==> src/rtl/bcd_pkg.sv <==
// rtl/bcd_pkg.sv - shared widths, FSM states and helpers for BCD digit entry
package bcd_pkg;

    localparam int BCD_W    = 4;
    localparam int NUM_KEYS = 10;

    typedef enum logic {
        ENTRY = 1'b0,
        HOLD  = 1'b1
    } state_t;

    // Width needed to count 0..digits inclusive.
    function automatic int cnt_width(input int digits);
        return $clog2(digits + 1);
    endfunction

endpackage

==> src/rtl/onehot_bcd_enc.sv <==
// rtl/onehot_bcd_enc.sv - combinational 10-line one-hot to BCD digit encoder
module onehot_bcd_enc
    import bcd_pkg::*;
#(
    parameter int PRIORITY_MODE = 0
) (
    input  logic [NUM_KEYS-1:0] key,
    output logic [BCD_W-1:0]    digit,
    output logic                any,
    output logic                multi
);

    always_comb begin
        digit = '0;
        // Later (higher) indices overwrite, so the highest set line wins.
        for (int k = 0; k < NUM_KEYS; k++) begin
            if (key[k]) begin
                digit = BCD_W'(k);
            end
        end
        any   = |key;
        multi = (key & (key - NUM_KEYS'(1))) != '0;
        if ((PRIORITY_MODE == 0) && multi) begin
            digit = '0;
        end
    end

endmodule

==> src/rtl/bcd_digit_entry.sv <==
// rtl/bcd_digit_entry.sv - multi-digit BCD entry accumulator with valid/ready output
module bcd_digit_entry
    import bcd_pkg::*;
#(
    parameter int DIGITS        = 4,
    parameter int PRIORITY_MODE = 0
) (
    input  logic                          clk,
    input  logic                          rst,
    input  logic [NUM_KEYS-1:0]           key_in,
    input  logic                          enter,
    input  logic                          clear,
    output logic [BCD_W*DIGITS-1:0]       acc_bcd,
    output logic [cnt_width(DIGITS)-1:0]  digit_cnt,
    output logic [BCD_W*DIGITS-1:0]       out_bcd,
    output logic                          out_valid,
    input  logic                          out_ready,
    output logic                          err_multi,
    output logic                          overflow
);

    localparam int ACC_W = BCD_W * DIGITS;
    localparam int CNT_W = cnt_width(DIGITS);
    localparam logic [CNT_W-1:0] CNT_FULL = CNT_W'(DIGITS);

    state_t               state, state_n;
    logic [NUM_KEYS-1:0]  key_q;
    logic [ACC_W-1:0]     acc_n, out_n;
    logic [CNT_W-1:0]     cnt_n;
    logic                 valid_n, err_n, ovf_n;

    logic [BCD_W-1:0]     enc_digit;
    logic                 enc_any, enc_multi;
    logic                 press;

    onehot_bcd_enc #(
        .PRIORITY_MODE(PRIORITY_MODE)
    ) u_enc (
        .key   (key_in),
        .digit (enc_digit),
        .any   (enc_any),
        .multi (enc_multi)
    );

    // key_q resets to all-ones so a key held through reset is not a press.
    assign press = enc_any && (key_q == '0);

    always_ff @(posedge clk or posedge rst) begin
        if (rst) begin
            state     <= ENTRY;
            key_q     <= '1;
            acc_bcd   <= '0;
            digit_cnt <= '0;
            out_bcd   <= '0;
            out_valid <= 1'b0;
            err_multi <= 1'b0;
            overflow  <= 1'b0;
        end else begin
            state     <= state_n;
            key_q     <= key_in;
            acc_bcd   <= acc_n;
            digit_cnt <= cnt_n;
            out_bcd   <= out_n;
            out_valid <= valid_n;
            err_multi <= err_n;
            overflow  <= ovf_n;
        end
    end

    always_comb begin
        state_n = state;
        acc_n   = acc_bcd;
        cnt_n   = digit_cnt;
        out_n   = out_bcd;
        valid_n = out_valid;
        err_n   = 1'b0;
        ovf_n   = 1'b0;

        if (clear) begin
            acc_n   = '0;
            cnt_n   = '0;
            valid_n = 1'b0;
            state_n = ENTRY;
        end else begin
            case (state)
                ENTRY: begin
                    if (enter && (digit_cnt != '0)) begin
                        out_n   = acc_bcd;
                        valid_n = 1'b1;
                        acc_n   = '0;
                        cnt_n   = '0;
                        state_n = HOLD;
                    end else if (press) begin
                        if ((PRIORITY_MODE == 0) && enc_multi) begin
                            err_n = 1'b1;
                        end else if (digit_cnt == CNT_FULL) begin
                            ovf_n = 1'b1;
                        end else begin
                            // Truncating the concatenation drops the oldest digit slot.
                            acc_n = ACC_W'({acc_bcd, enc_digit});
                            cnt_n = digit_cnt + CNT_W'(1);
                        end
                    end
                end
                HOLD: begin
                    if (out_valid && out_ready) begin
                        valid_n = 1'b0;
                        state_n = ENTRY;
                    end
                end
                default: begin
                    state_n = ENTRY;
                end
            endcase
        end
    end

endmodule

==> config.mk <==
export PLATFORM = ihp-sg13g2
export DESIGN_NAME = bcd_digit_entry
export DESIGN_NICKNAME = d
export VERILOG_FILES = /design/src/rtl/bcd_pkg.sv /design/src/rtl/onehot_bcd_enc.sv /design/src/rtl/bcd_digit_entry.sv
export SDC_FILE = /design/constraint.sdc
export NUM_CORES = 1
export LEC_CHECK = 0
export BUFFER_PORTS_ARGS = -buffer_cell sg13g2_buf_2
export CAP_MARGIN = 20
export CORE_MARGIN = 20
export CORE_UTILIZATION = 50
export CTS_BUF_LIST = sg13g2_buf_4 sg13g2_buf_8
export CTS_CLUSTER_SIZE = 5
export DETAILED_ROUTE_END_ITERATION = 16
export PLACE_DENSITY = 0.76
export SLEW_MARGIN = 20
export SYNTH_ARGS = -nofsm -noshare
export SYNTH_HDL_FRONTEND = slang
export SYNTH_SLANG_ARGS = --single-unit
==> constraint.sdc <==
create_clock -name clk -period 2.7 [get_ports clk]
set_input_delay 0.27 -clock clk [delete_from_list [all_inputs] [get_ports clk]]
set_output_delay 0.27 -clock clk [all_outputs]
set_load 0.02 [all_outputs]
==> run summary, run 1 <==
The flow ran to the end, and the final reports show no timing, DRC or antenna violations. The total of fill cells in the finished design came out at 395. The last weighted congestion value of the routability-driven placer came out at 0.5211. Clock tree synthesis selected as its root buffer the cell buf_4. The number of global-route vias before repair is 1,663. The final period demand of the worst path came out at 1.697 ns. The latest clock arrival within the worst-skew pair came out at 0.23 ns. Among all cell types in the netlist, the one instantiated most often is dfrbpq_1. In the post-synthesis netlist, the biggest area contributors are dfrbpq_1, mux2_1, a21o_1, nand2_1, nor2_1. The die extent in x is 129.4 um. The register share of total power is 74.8%. The number of hold-slack violations in the final timing report came out at 0. The clock tree skew after final layout came out at 0.004840 ns. In the final layout, the share of cells above drive strength 1 is 23.55%.

The tightest min-delay check is of the in -> reg type. In this run, the number of DRC markers left after iteration 0 of detailed routing was 102. The endpoint arrival time on the critical path is 1.81 ns.

The area fraction of the dominant cell type after synthesis is 60.06%. The leading register cell type out of synthesis is dfrbpq_1. The number of buffers inserted by post-CTS setup repair is 0. The summed instance area of the synthesized netlist came out at 3997 um^2. The worst setup path is of the in -> reg kind. The antenna diode count came out at 0. The post-synthesis net count is 214. Tap insertion was completed with 0 tapcells. The cell taking the most area after synthesis is dfrbpq_1.

The number of failing setup endpoints in the final timing report is 0. The worst hold path depth is 2. The power density of the placed cells came out at 282.8 nW/um^2. The number of different library cells in the post-synthesis netlist came out at 28.

The number of hold buffers added after CTS was 0. Counting flops and latches in the post-synthesis netlist gives 49. The number of nets in the layout is 286. The headroom to the max-slew limit came out at 79.49%. Measured in cells, the most critical reg-to-reg path has a length of 7. The total global-route track usage is 5.882%. The slew at the pin with the worst max-slew slack came out at 0.5144 ns. After detailed routing, the number of vias per cell comes to 5.775.

The clock passes through at most 2 buffers. Counting instances in the post-synthesis netlist gives the leading cell types as dfrbpq_1, nand2_1, nor2_1, mux2_1, a21o_1. For this design the total switching power over the nets is 0.0001872 W. The die outline area is 16,750 um^2. The post-detailed-route count of antenna-violating nets came out at 0.

Of the total power, the share spent switching nets is 14.29%. The endpoint kind of the worst setup timing path is a register. The aggregate negative setup slack is 0 ns.

On the final layout, the worst hold slack is 0.1786 ns. In the finished design, the share of the clock period the worst path needs comes to 62.85%. The clock slew at the register clock pins of the worst setup and hold paths is 0.05 ns.

Setup repair after global routing left no endpoint under its margin. The internal power of the cells came out at 0.001123 W. The number of top-level pins is 53.

The global-route wire length before repair is 10,760 um. The final standard cell utilization of the core is 62.75%. The depth of the CTS H-tree is 3.

The total wire length came out at 6836 um. For this run, the number of Yosys warnings is 1. Summed over all layers, the global routing overflow is 0. The per-cell routed wire length is 24.77 um. The number of antenna violations at the first check in global routing came out at 0. The quantity of gates resized following cts came out at 0. The maximum clock frequency is 0.5893 GHz.

The max capacitance violation total is 0. The number of buffers added by the clock tree synthesis step is 9. The core area is 7385 um^2. Before CTS, the worst setup slack after placement is 0.7683 ns. The floorplan die height is 129.4 um. The critical path data required time is 2.82 ns.

The clock drives 49 sinks. Row generation in the floorplan step produced 22 rows. The combinational share of power came out at 3.1%.

The count of pins over their slew limit came out at 0. The HPWL after detailed placement came out at 5359 um. The share of synthesized area occupied by flip-flops and latches came out at 60.06%. The largest net degree at the start of global routing is 9. The post-synthesis average cell area is 20.09 um^2. The worst setup path is launched from a primary input. The count of TritonRoute iterations in the first routing pass is 4. The max-fanout violation count is 0. For this design the static power due to leakage is 191.9 nW.

The routed layout has 1,594 vias. The synthesis-to-layout area growth is 15.93%. The DRC violations left is 0.

In this run the worst path has a maximum fanout of 8. The worst voltage drop across the vdd grid came out at 2.109 mV. TritonCTS built the clock tree. The fraction of power consumed by the clock network is 22.2%. The total of buffers placed on input and output ports is 52. The cell count after synthesis came out at 199. For this configuration, the core starts out at a cell density of 54.13%. The minimum setup slack in the final design is 1.003 ns.
## cells by family (layout without fill, tap and decap cells)
| logic type | Yosys count | after routing | share of synthesized area (%) |
|---|---|---|---|
| AOI/OAI and AO/OA | 33 | 33 | 9.350 |
| buffers and inverters | 18 | 95 | 4.449 |
| DFF | 49 | 49 | 60.06 |
| muxes | 18 | 18 | 8.171 |
| and+or+nand+nor | 81 | 81 | 17.98 |
## routing by layer
metal	GRT usage, %	wire length (um)
Metal3	9.417	3177
Metal2	14.72	3572
Metal5	0	0
Metal4	0	86
## worst max-delay path, stage by stage
cell	delay [ns]
buf_2	0.08
or4_1	0.28
o21ai_1	0.12
nand3b_1	0.24
nor3_2	0.23
and3_1	0.26
buf_1	0.19
a21o_1	0.14
## through the flow
step,power (W),cells,cell area (um^2)
floorplan,0.001015,199,3997
global placement,0.001032,260,4465
detailed placement,0.001034,260,4465
CTS,0.001318,276,4634
global route,0.001350,276,4634
finish,0.001311,276,4634
## path summary, 6_finish.rpt
check	startpoint	slack, ns	end
min in group asynchronous	rst	0.26	key_q[6]$_DFF_PP1_
max in group asynchronous	rst	1.66	acc_bcd[14]$_DFFE_PP0P_
worst min register to register	out_bcd[13]$_DFFE_PP0P_	0.32	out_bcd[13]$_DFFE_PP0P_
worst min-delay path	key_in[5]	0.18	key_q[5]$_DFF_PP1_
worst max register to register	key_q[3]$_DFF_PP1_	1.17	acc_bcd[10]$_DFFE_PP0P_
worst max-delay path	key_in[3]	1.00	acc_bcd[10]$_DFFE_PP0P_
## placed cells by master (no fill, tap or decap), types with 4 or more instances in the layout
cell type / n
inv_1: 20
nand2_1: 26
o21ai_1: 7
nor3_1: 4
mux2_1: 18
dfrbpq_1: 49
buf_4: 9
buf_1: 13
buf_2: 53
a21o_1: 17
a21oi_1: 6
nor2_1: 26
## final cells by class
cell class | instances | area [um^2] | area share [%]
inverter | 13 | 70.76 | 1.527
timing repair buffer | 66 | 575.2 | 12.41
clock inverter | 7 | 38.10 | 0.8222
sequential | 49 | 2400 | 51.80
multi-input combinational | 132 | 1419 | 30.62
clock buffer | 9 | 130.6 | 2.819
## registers in the layout (all words and copies together), names as in the netlist
| name | cells |
|---|---|
| err_multi | 1 |
| digit_cnt | 3 |
| out_bcd | 16 |
| acc_bcd | 16 |
| state | 1 |
| overflow | 1 |
| out_valid | 1 |
| key_q | 10 |
## power groups by stage
| stage | Combinational [W] | Sequential [W] | Clock (W) |
|---|---|---|---|
| final | 0.0000400 | 0.000980 | 0.000290 |
| after global routing | 0.0000442 | 0.000979 | 0.000327 |
| after CTS | 0.0000402 | 0.000980 | 0.000298 |
| after detailed placement | 0.0000399 | 0.000994 | 0 |
| after global placement | 0.0000389 | 0.000994 | 0 |
| after floorplan | 0.0000203 | 0.000994 | 0 |
Power figures use the tool's default switching activity.
==> run 2: changes to the inputs <==
- clock period: 2.7 -> 1.69 ns (I/O delays scaled with it)
==> run 2 against run 1 <==
Net effect:
- total power up 60%
- clock skew is essentially flat
- setup slack got worse by 0.65 ns
- critical path depth is the same
- routed wire length is 1.0% lower
- utilization grew 0.71 points
- sequential power increased by 60%
- sequential share of layout area fell by 0.58 points
- largest cell class unchanged
- design area is 1.1% higher
- worst hold slack worse by 0.11 ns
==> run summary, run 2 (synthesis results as in run 1) <==
The number of failing setup endpoints in the final timing report is 0. The slowest stage of the critical path is the or4_1 cell. The total global-route track usage is 5.770%. 0 antenna diodes ended up in the layout. The maximum clock frequency came out at 0.7468 GHz. The endpoint identified for the worst register-to-register timing path is acc_bcd[14]$_DFFE_PP0P_.

The worst setup path is launched from a primary input. The max capacitance violation total came out at 0. For this design, the CTS-stage hold fixing added 0 buffers.

Buffers inserted during clock tree synthesis total 9. The tree is rooted in a buf_4. Detailed placement finished with a half-perimeter wire length of 5385 um. The most prevalent standard cell on the critical path is buf_2. The total of fill cells in the finished design came out at 385. The first global-routing pass estimated 10,630 um of wire. The number of buffers inserted by post-CTS setup repair is 0.

The longest clock path from root to sink contains 2 buffers. The post-route netlist has 23.32% of its cells at a drive strength greater than 1. The first TritonRoute pass finished after 4 iterations.

In this run the static leakage power is 191.2 nW. The run finished with clean final reports. The peak fanout along the critical path is 7. The number of well taps came out at 0.

The number of top-level pins is 53. The region available for standard cell placement spans 7385 um^2. The aggregate negative setup slack is 0 ns.

The total length of routed Metal4 wires came out at 60 um. The count of pins over their slew limit came out at 0. The final critical path takes up 79.23% of the cycle. The total wire length came out at 6766 um. In this design, the stage delay of the slowest critical-path cell is 0.28 ns. The worst reg2reg path depth is 7.

Clock-pin slew was measured on the worst setup and hold paths at 0.05 ns. The clock reaches the later pin of the worst-skew pair after 0.23 ns. The worst hold path depth is 2. The number of DRC markers after the initial detailed-route iteration came out at 80. For the pin with the worst max-slew slack, the measured transition is 0.3197 ns. The die extent in x is 129.4 um.

Once the clock tree was built, the resizer swapped 0 gates to a different size. The class of the worst hold path is in -> reg. TritonCTS built the clock tree. The finished cells cover 4687 um^2. The worst voltage drop across the vdd grid is 3.628 mV. The setup check on the worst reg-to-reg path leaves a slack of 0.37 ns. The critical path data required time is 1.81 ns. The die outline area came out at 16,750 um^2. The Metal2 routed wirelength after detailed routing is 3461 um. The via-per-instance ratio is 5.753. The initial utilization of the core area, before any placement, comes to 54.13%. The number of global-route vias before repair is 1,725. The clock tree skew after final layout came out at 0.004961 ns. The row count came out at 22. Compared with the post-synthesis result, the final layout area differs by 17.25%. The power density of the placed cells came out at 447.2 nW/um^2. Detailed routing placed a total of 3244 um of wire on Metal3. Routability-driven placement finished with a final weighted congestion of 0.5206. The endpoint arrival time on the critical path came out at 1.46 ns.

Setup repair after global routing left no endpoint under its margin. The number of hold-slack violations in the final timing report came out at 0. The largest registers in the layout are acc_bcd (16), out_bcd (16), key_q (10). The placed instances occupy a cell area of 4518 um^2. The DRC violations left came out at 0. The max-fanout violation count is 0. The total of buffers placed on input and output ports came out at 52. The tree built by TritonCTS fans out to 49 sinks. The worst hold path begins at key_in[0]. Tracing the worst setup path back leads to its startpoint at key_in[3]. The H-tree was split into 3 levels. The endpoint kind of the worst setup timing path is a register.

The final layout contains 293 nets. The library cells used most frequently in the layout, excluding fill and tap cells, are buf_2, dfrbpq_1, nand2_1, nor2_1, inv_1. The number of antenna violations at the first check in global routing was 0. The worst hold path terminates at key_q[0]$_DFF_PP1_. The global-route congestion overflow total came out at 0. The startpoint-to-endpoint class of the critical path is in -> reg. The vias after detailed routing came out at 1,628.

The headroom to the max-slew limit is 87.25%. The detailed router used layers up to and including Metal4. The largest net degree at the start of global routing is 9. The post-detailed-route count of antenna-violating nets came out at 0. The floorplan die height is 129.4 um.

After layout, the minimum clock period comes to 1.339 ns. The per-cell routed wire length is 23.91 um. Hold timing on the final database bottoms out at a slack of 0.07227 ns. The signal on the critical path passes through buf_2 > or4_1 > o21ai_1 > nand3b_1 > nor3_2 > and3_1 > buf_2 > a21o_1. The leading cell type in the layout, fill and taps excluded is buf_2. In this run the critical register-to-register path is launched from key_q[3]$_DFF_PP1_.
[run 2: cell count changes in the layout (fill, tap and decap cells not counted), sizes merged]
cell  before  now
buf       75   82
[run 2: how the worst max path moves through the flow]
stage,to,cells past startpoint
floorplan,out_bcd[1]$_DFFE_PP0P_,5
CTS,acc_bcd[9]$_DFFE_PP0P_,8
finish,acc_bcd[14]$_DFFE_PP0P_,8
global route,digit_cnt[0]$_DFFE_PP0P_,7
global placement,acc_bcd[5]$_DFFE_PP0P_,8
detailed placement,acc_bcd[14]$_DFFE_PP0P_,8
[run 2: worst max-delay path: cells and delay by family]
family | cells | cell delay, ns
AO/OA/AOI/OAI | 2 | 0.22
buffers and inverters | 2 | 0.23
AND/OR/NAND/NOR | 4 | 0.85
[run 2: final cells by class]
cell class | count | area (um^2) | share of cell area, %
clock inverter | 7 | 38.10 | 0.8130
multi-input combinational | 132 | 1419 | 30.27
inverter | 13 | 70.76 | 1.510
clock buffer | 9 | 130.6 | 2.787
timing repair buffer | 73 | 627.8 | 13.40
sequential | 49 | 2400 | 51.22
[run 2: power by group]
| part | internal [W] | total, W | switching, W |
|---|---|---|---|
| combinational | 0.0000222 | 0.0000651 | 0.0000429 |
| clock | 0.000209 | 0.000465 | 0.000256 |
| sequential | 0.00156 | 0.00157 | 0.00000143 |
[run 2: metrics by stage]
step	instances	power, W	utilization (%)	setup WS (ns)
final	283	0.002096	63.46	0.3510
after global routing	283	0.002155	63.46	0.2369
after CTS	283	0.002107	63.46	0.3552
after detailed placement	267	0.001652	61.18	0.1115
after global placement	267	0.001652	61.18	0.1563
after floorplan	199	0.001621	-	0.2550
[run 2: per-layer routing]
layer   track usage, %  up-vias
Metal5               0        -
Metal4               0        0
Metal3           9.834       12
Metal2           13.66      729
Metal1               -      887
==> run 3: changes to the inputs <==
- clock period: 1.69 -> 1.25 ns (I/O delays scaled with it)
==> run 3 against run 2 <==
Net effect:
- register-to-register slack worse by 0.36 ns
- global-route usage is 0.53 points higher
- utilization is 2.7 points higher
- count of clock-buffer cells in the layout stayed put
- routed wire length is 5.1% higher
- critical endpoint is now acc_bcd[15]$_DFFE_PP0P_
- via count is 3.1% higher
- flip-flop and latch count stayed put
==> run summary, run 3 (synthesis results as in run 1) <==
The flow ran to the end, and the final reports show no timing, DRC or antenna violations. Internal power comes to 0.002436 W. Global routing consumed, over all layers together, 6.304% of the routing resources.

The area growth from synthesis to layout is 22.24%. The detailed router placed 1,678 vias in this run. The critical path contains buffers and inverters numbering 3 combined. The total clock sinks is 49. The max capacitance violation total is 0. The floorplan step defined a die boundary enclosing 16,750 um^2. The number of antenna violations at the first check in global routing was 0.

The floorplan step set the die height to 129.4 um. Registers take 2400 um^2. The total wire length came out at 7111 um. The last weighted congestion value of the routability-driven placer came out at 0.5118. The largest registers in the layout are acc_bcd (16), out_bcd (16), key_q (10).

In the final routing, the length of wire on Metal2 measures 3719 um. Per report_power, the combinational group accounts for 3.5% of the total. The number of global-route vias before repair came out at 1,813.

Net switching is 14.33% of the power. The portion of the clock cycle consumed by the worst path in the final layout came out at 99.26%. The endpoint kind of the worst setup timing path is a register.

The antenna diode count came out at 0. Global routing finished with a remaining overflow of 0. The maximum cell stage delay along the critical path came out at 0.28 ns. The static power due to leakage came out at 184.6 nW.

The clock slew at the register clock pins of the worst setup and hold paths is 0.05 ns. The net switching power figure is 0.0004073 W. The worst hold slack is 0.02932 ns. The DRC violations left is 0.

The number of placed instances, taps included, is 285. The number of well taps is 0. The number of failing setup endpoints in the final timing report came out at 0. The library cell used most frequently in the layout, excluding fill and tap cells, is buf_2. Of the cells placed in the final design, the portion with a size suffix greater than 1 is 26.82%.

53 I/O pins were placed. Setup repair after global routing could not meet its margin everywhere. The row count came out at 22.

At the end of the flow, the number of nets in the layout was 312. The total of buffers placed on input and output ports came out at 52. Routed signal wires occupy layers up through Metal4. The peak fanout along the critical path is 6. The latest clock arrival within the worst-skew pair came out at 0.23 ns. The largest net degree at the start of global routing is 9.

The total length of routed Metal4 wires is 138 um. Derived from the worst setup path, the maximum achievable clock frequency is 0.8060 GHz. For this block, the initial DRC count from the detailed router was 63. The core area came out at 7385 um^2. The total of fill cells in the finished design came out at 354. The final period demand of the worst path is 1.241 ns. The critical path in this run is classified as in -> reg. In this run the worst hold path is classified as in -> reg. The number of hold-slack violations in the final timing report came out at 0. The number of buffers added by the clock tree synthesis step is 9. The clock arrives with 0.006454 ns of skew. The register share of total power came out at 74.5%.

The fraction of power consumed by the clock network came out at 22.0%. The number of cells in the finished layout apart from fillers is 302. The count of pins over their slew limit was 0. The via-per-instance ratio came out at 5.556. Wire segments on Metal3 add up to 3253 um in the final route.

Among the stages of the critical path, the cell type that occurs most often is buf_2. The per-cell routed wire length is 23.55 um. The power density of the placed cells is 581.9 nW/um^2. The slew at the pin with the worst max-slew slack is 0.2784 ns. The completed layout was analyzed and its total power is 0.002843 W. The headroom to the max-slew limit came out at 88.90%. With fillers left out, the area of the finished cells amounts to 4886 um^2. The endpoint arrival time on the critical path came out at 1.36 ns. The global-route wire length before repair came out at 11,530 um. In this run the horizontal extent of the chip is 129.4 um. Leaving out fill and tap cells, the most frequent cells in the layout are buf_2, dfrbpq_1, nand2_1, nor2_1, buf_1. The pre-antenna-repair detailed-routing pass consisted of 4 iterations. CTS placed an instance of buf_4 at the clock tree root. The initial core utilization came out at 54.13%. The depth of the CTS H-tree is 3. Broken down by cell family, the worst path's largest delay share belongs to simple AND/OR/NAND/NOR gates.

The signal on the critical path passes through buf_2 > or4_1 > o21ai_1 > nand3b_1 > buf_2 > nor4_2 > buf_2 > nor2_1 > a21o_1. The final standard cell utilization of the core came out at 66.17%. The max-fanout violation count came out at 0. Once detailed placement completed, the half-perimeter wirelength came to 5613 um.

The slowest stage cell on the critical path is or4_1. The post-detailed-route count of antenna-violating nets is 0. STA classifies the critical path startpoint as a primary input. The post-cts hold buffer count is 0.

Summing all multi-input logic gate instances after layout gives 1437 um^2. The critical path data required time came out at 1.37 ns. The maximum count of clock buffers along a single path came out at 2. The cell area after placement is 4694 um^2. The TritonCTS clock tree is built. IR analysis of the VDD net gives a maximum drop of 3.017 mV.
==> run 3: stage by stage <==
step,setup slack (ns),TNS [ns]
2_1_floorplan,-0.09325,-1.207
3_3_place_gp,-0.1382,-2.279
3_5_place_dp,-0.1987,-3.266
4_1_cts,0.007851,0
5_1_grt,-0.08285,-1.082
6_report,0.009242,0
==> run 3: final timing paths <==
path / depth (start not counted) / to / from / slack [ns]
setup / recovery: 9 / acc_bcd[15]$_DFFE_PP0P_ / key_in[0] / 0.009
hold / removal: 2 / key_q[7]$_DFF_PP1_ / key_in[7] / 0.03
setup reg to reg: 8 / acc_bcd[15]$_DFFE_PP0P_ / key_q[3]$_DFF_PP1_ / 0.009
hold reg to reg: 2 / out_valid$_DFFE_PP0P_ / out_valid$_DFFE_PP0P_ / 0.32
max in group asynchronous: 4 / key_q[4]$_DFF_PP1_ / rst / 0.68
min in group asynchronous: 2 / out_bcd[7]$_DFFE_PP0P_ / rst / 0.22
==> run 3: worst register-to-register path: cells and delay by family (launching register included) <==
kind / cells / stage delay (ns)
AND/OR/NAND/NOR: 4 / 0.45
AO/OA/AOI/OAI: 2 / 0.26
flip-flops: 1 / 0.18
buffers and inverters: 2 / 0.24
==> run 3: layout make-up <==
cell class | count | share of cell area, %
clock buffers | 9 | 2.674
flip-flops and latches | 49 | 49.13
repair buffers | 92 | 16.56
clock inverters | 7 | 0.7798
inverters | 13 | 1.448
multi-input cells | 132 | 29.41
==> run 3: what timing repair did <==
| item | CTS | global route |
|---|---|---|
| endpoints found under the setup margin | 14 | 18 |
| setup buffers | 1 | 0 |
| resized for setup | 1 | 2 |
| pin swaps | 4 | 1 |
==> run 3: per-layer routing <==
layer   GRT usage, %  up-vias
Metal5             0        -
Metal4       0.08557        0
Metal3         10.36       21
Metal2         15.35      732
Metal1             -      925
==> run 3: power by group through the flow <==
stage               clock, W  sequential [W]  combinational, W
detailed placement         0         0.00215         0.0000993
global route        0.000708         0.00211          0.000110
global placement           0         0.00215         0.0000971
finish              0.000626         0.00212         0.0000991
floorplan                  0         0.00215         0.0000439
CTS                 0.000648         0.00212         0.0000997
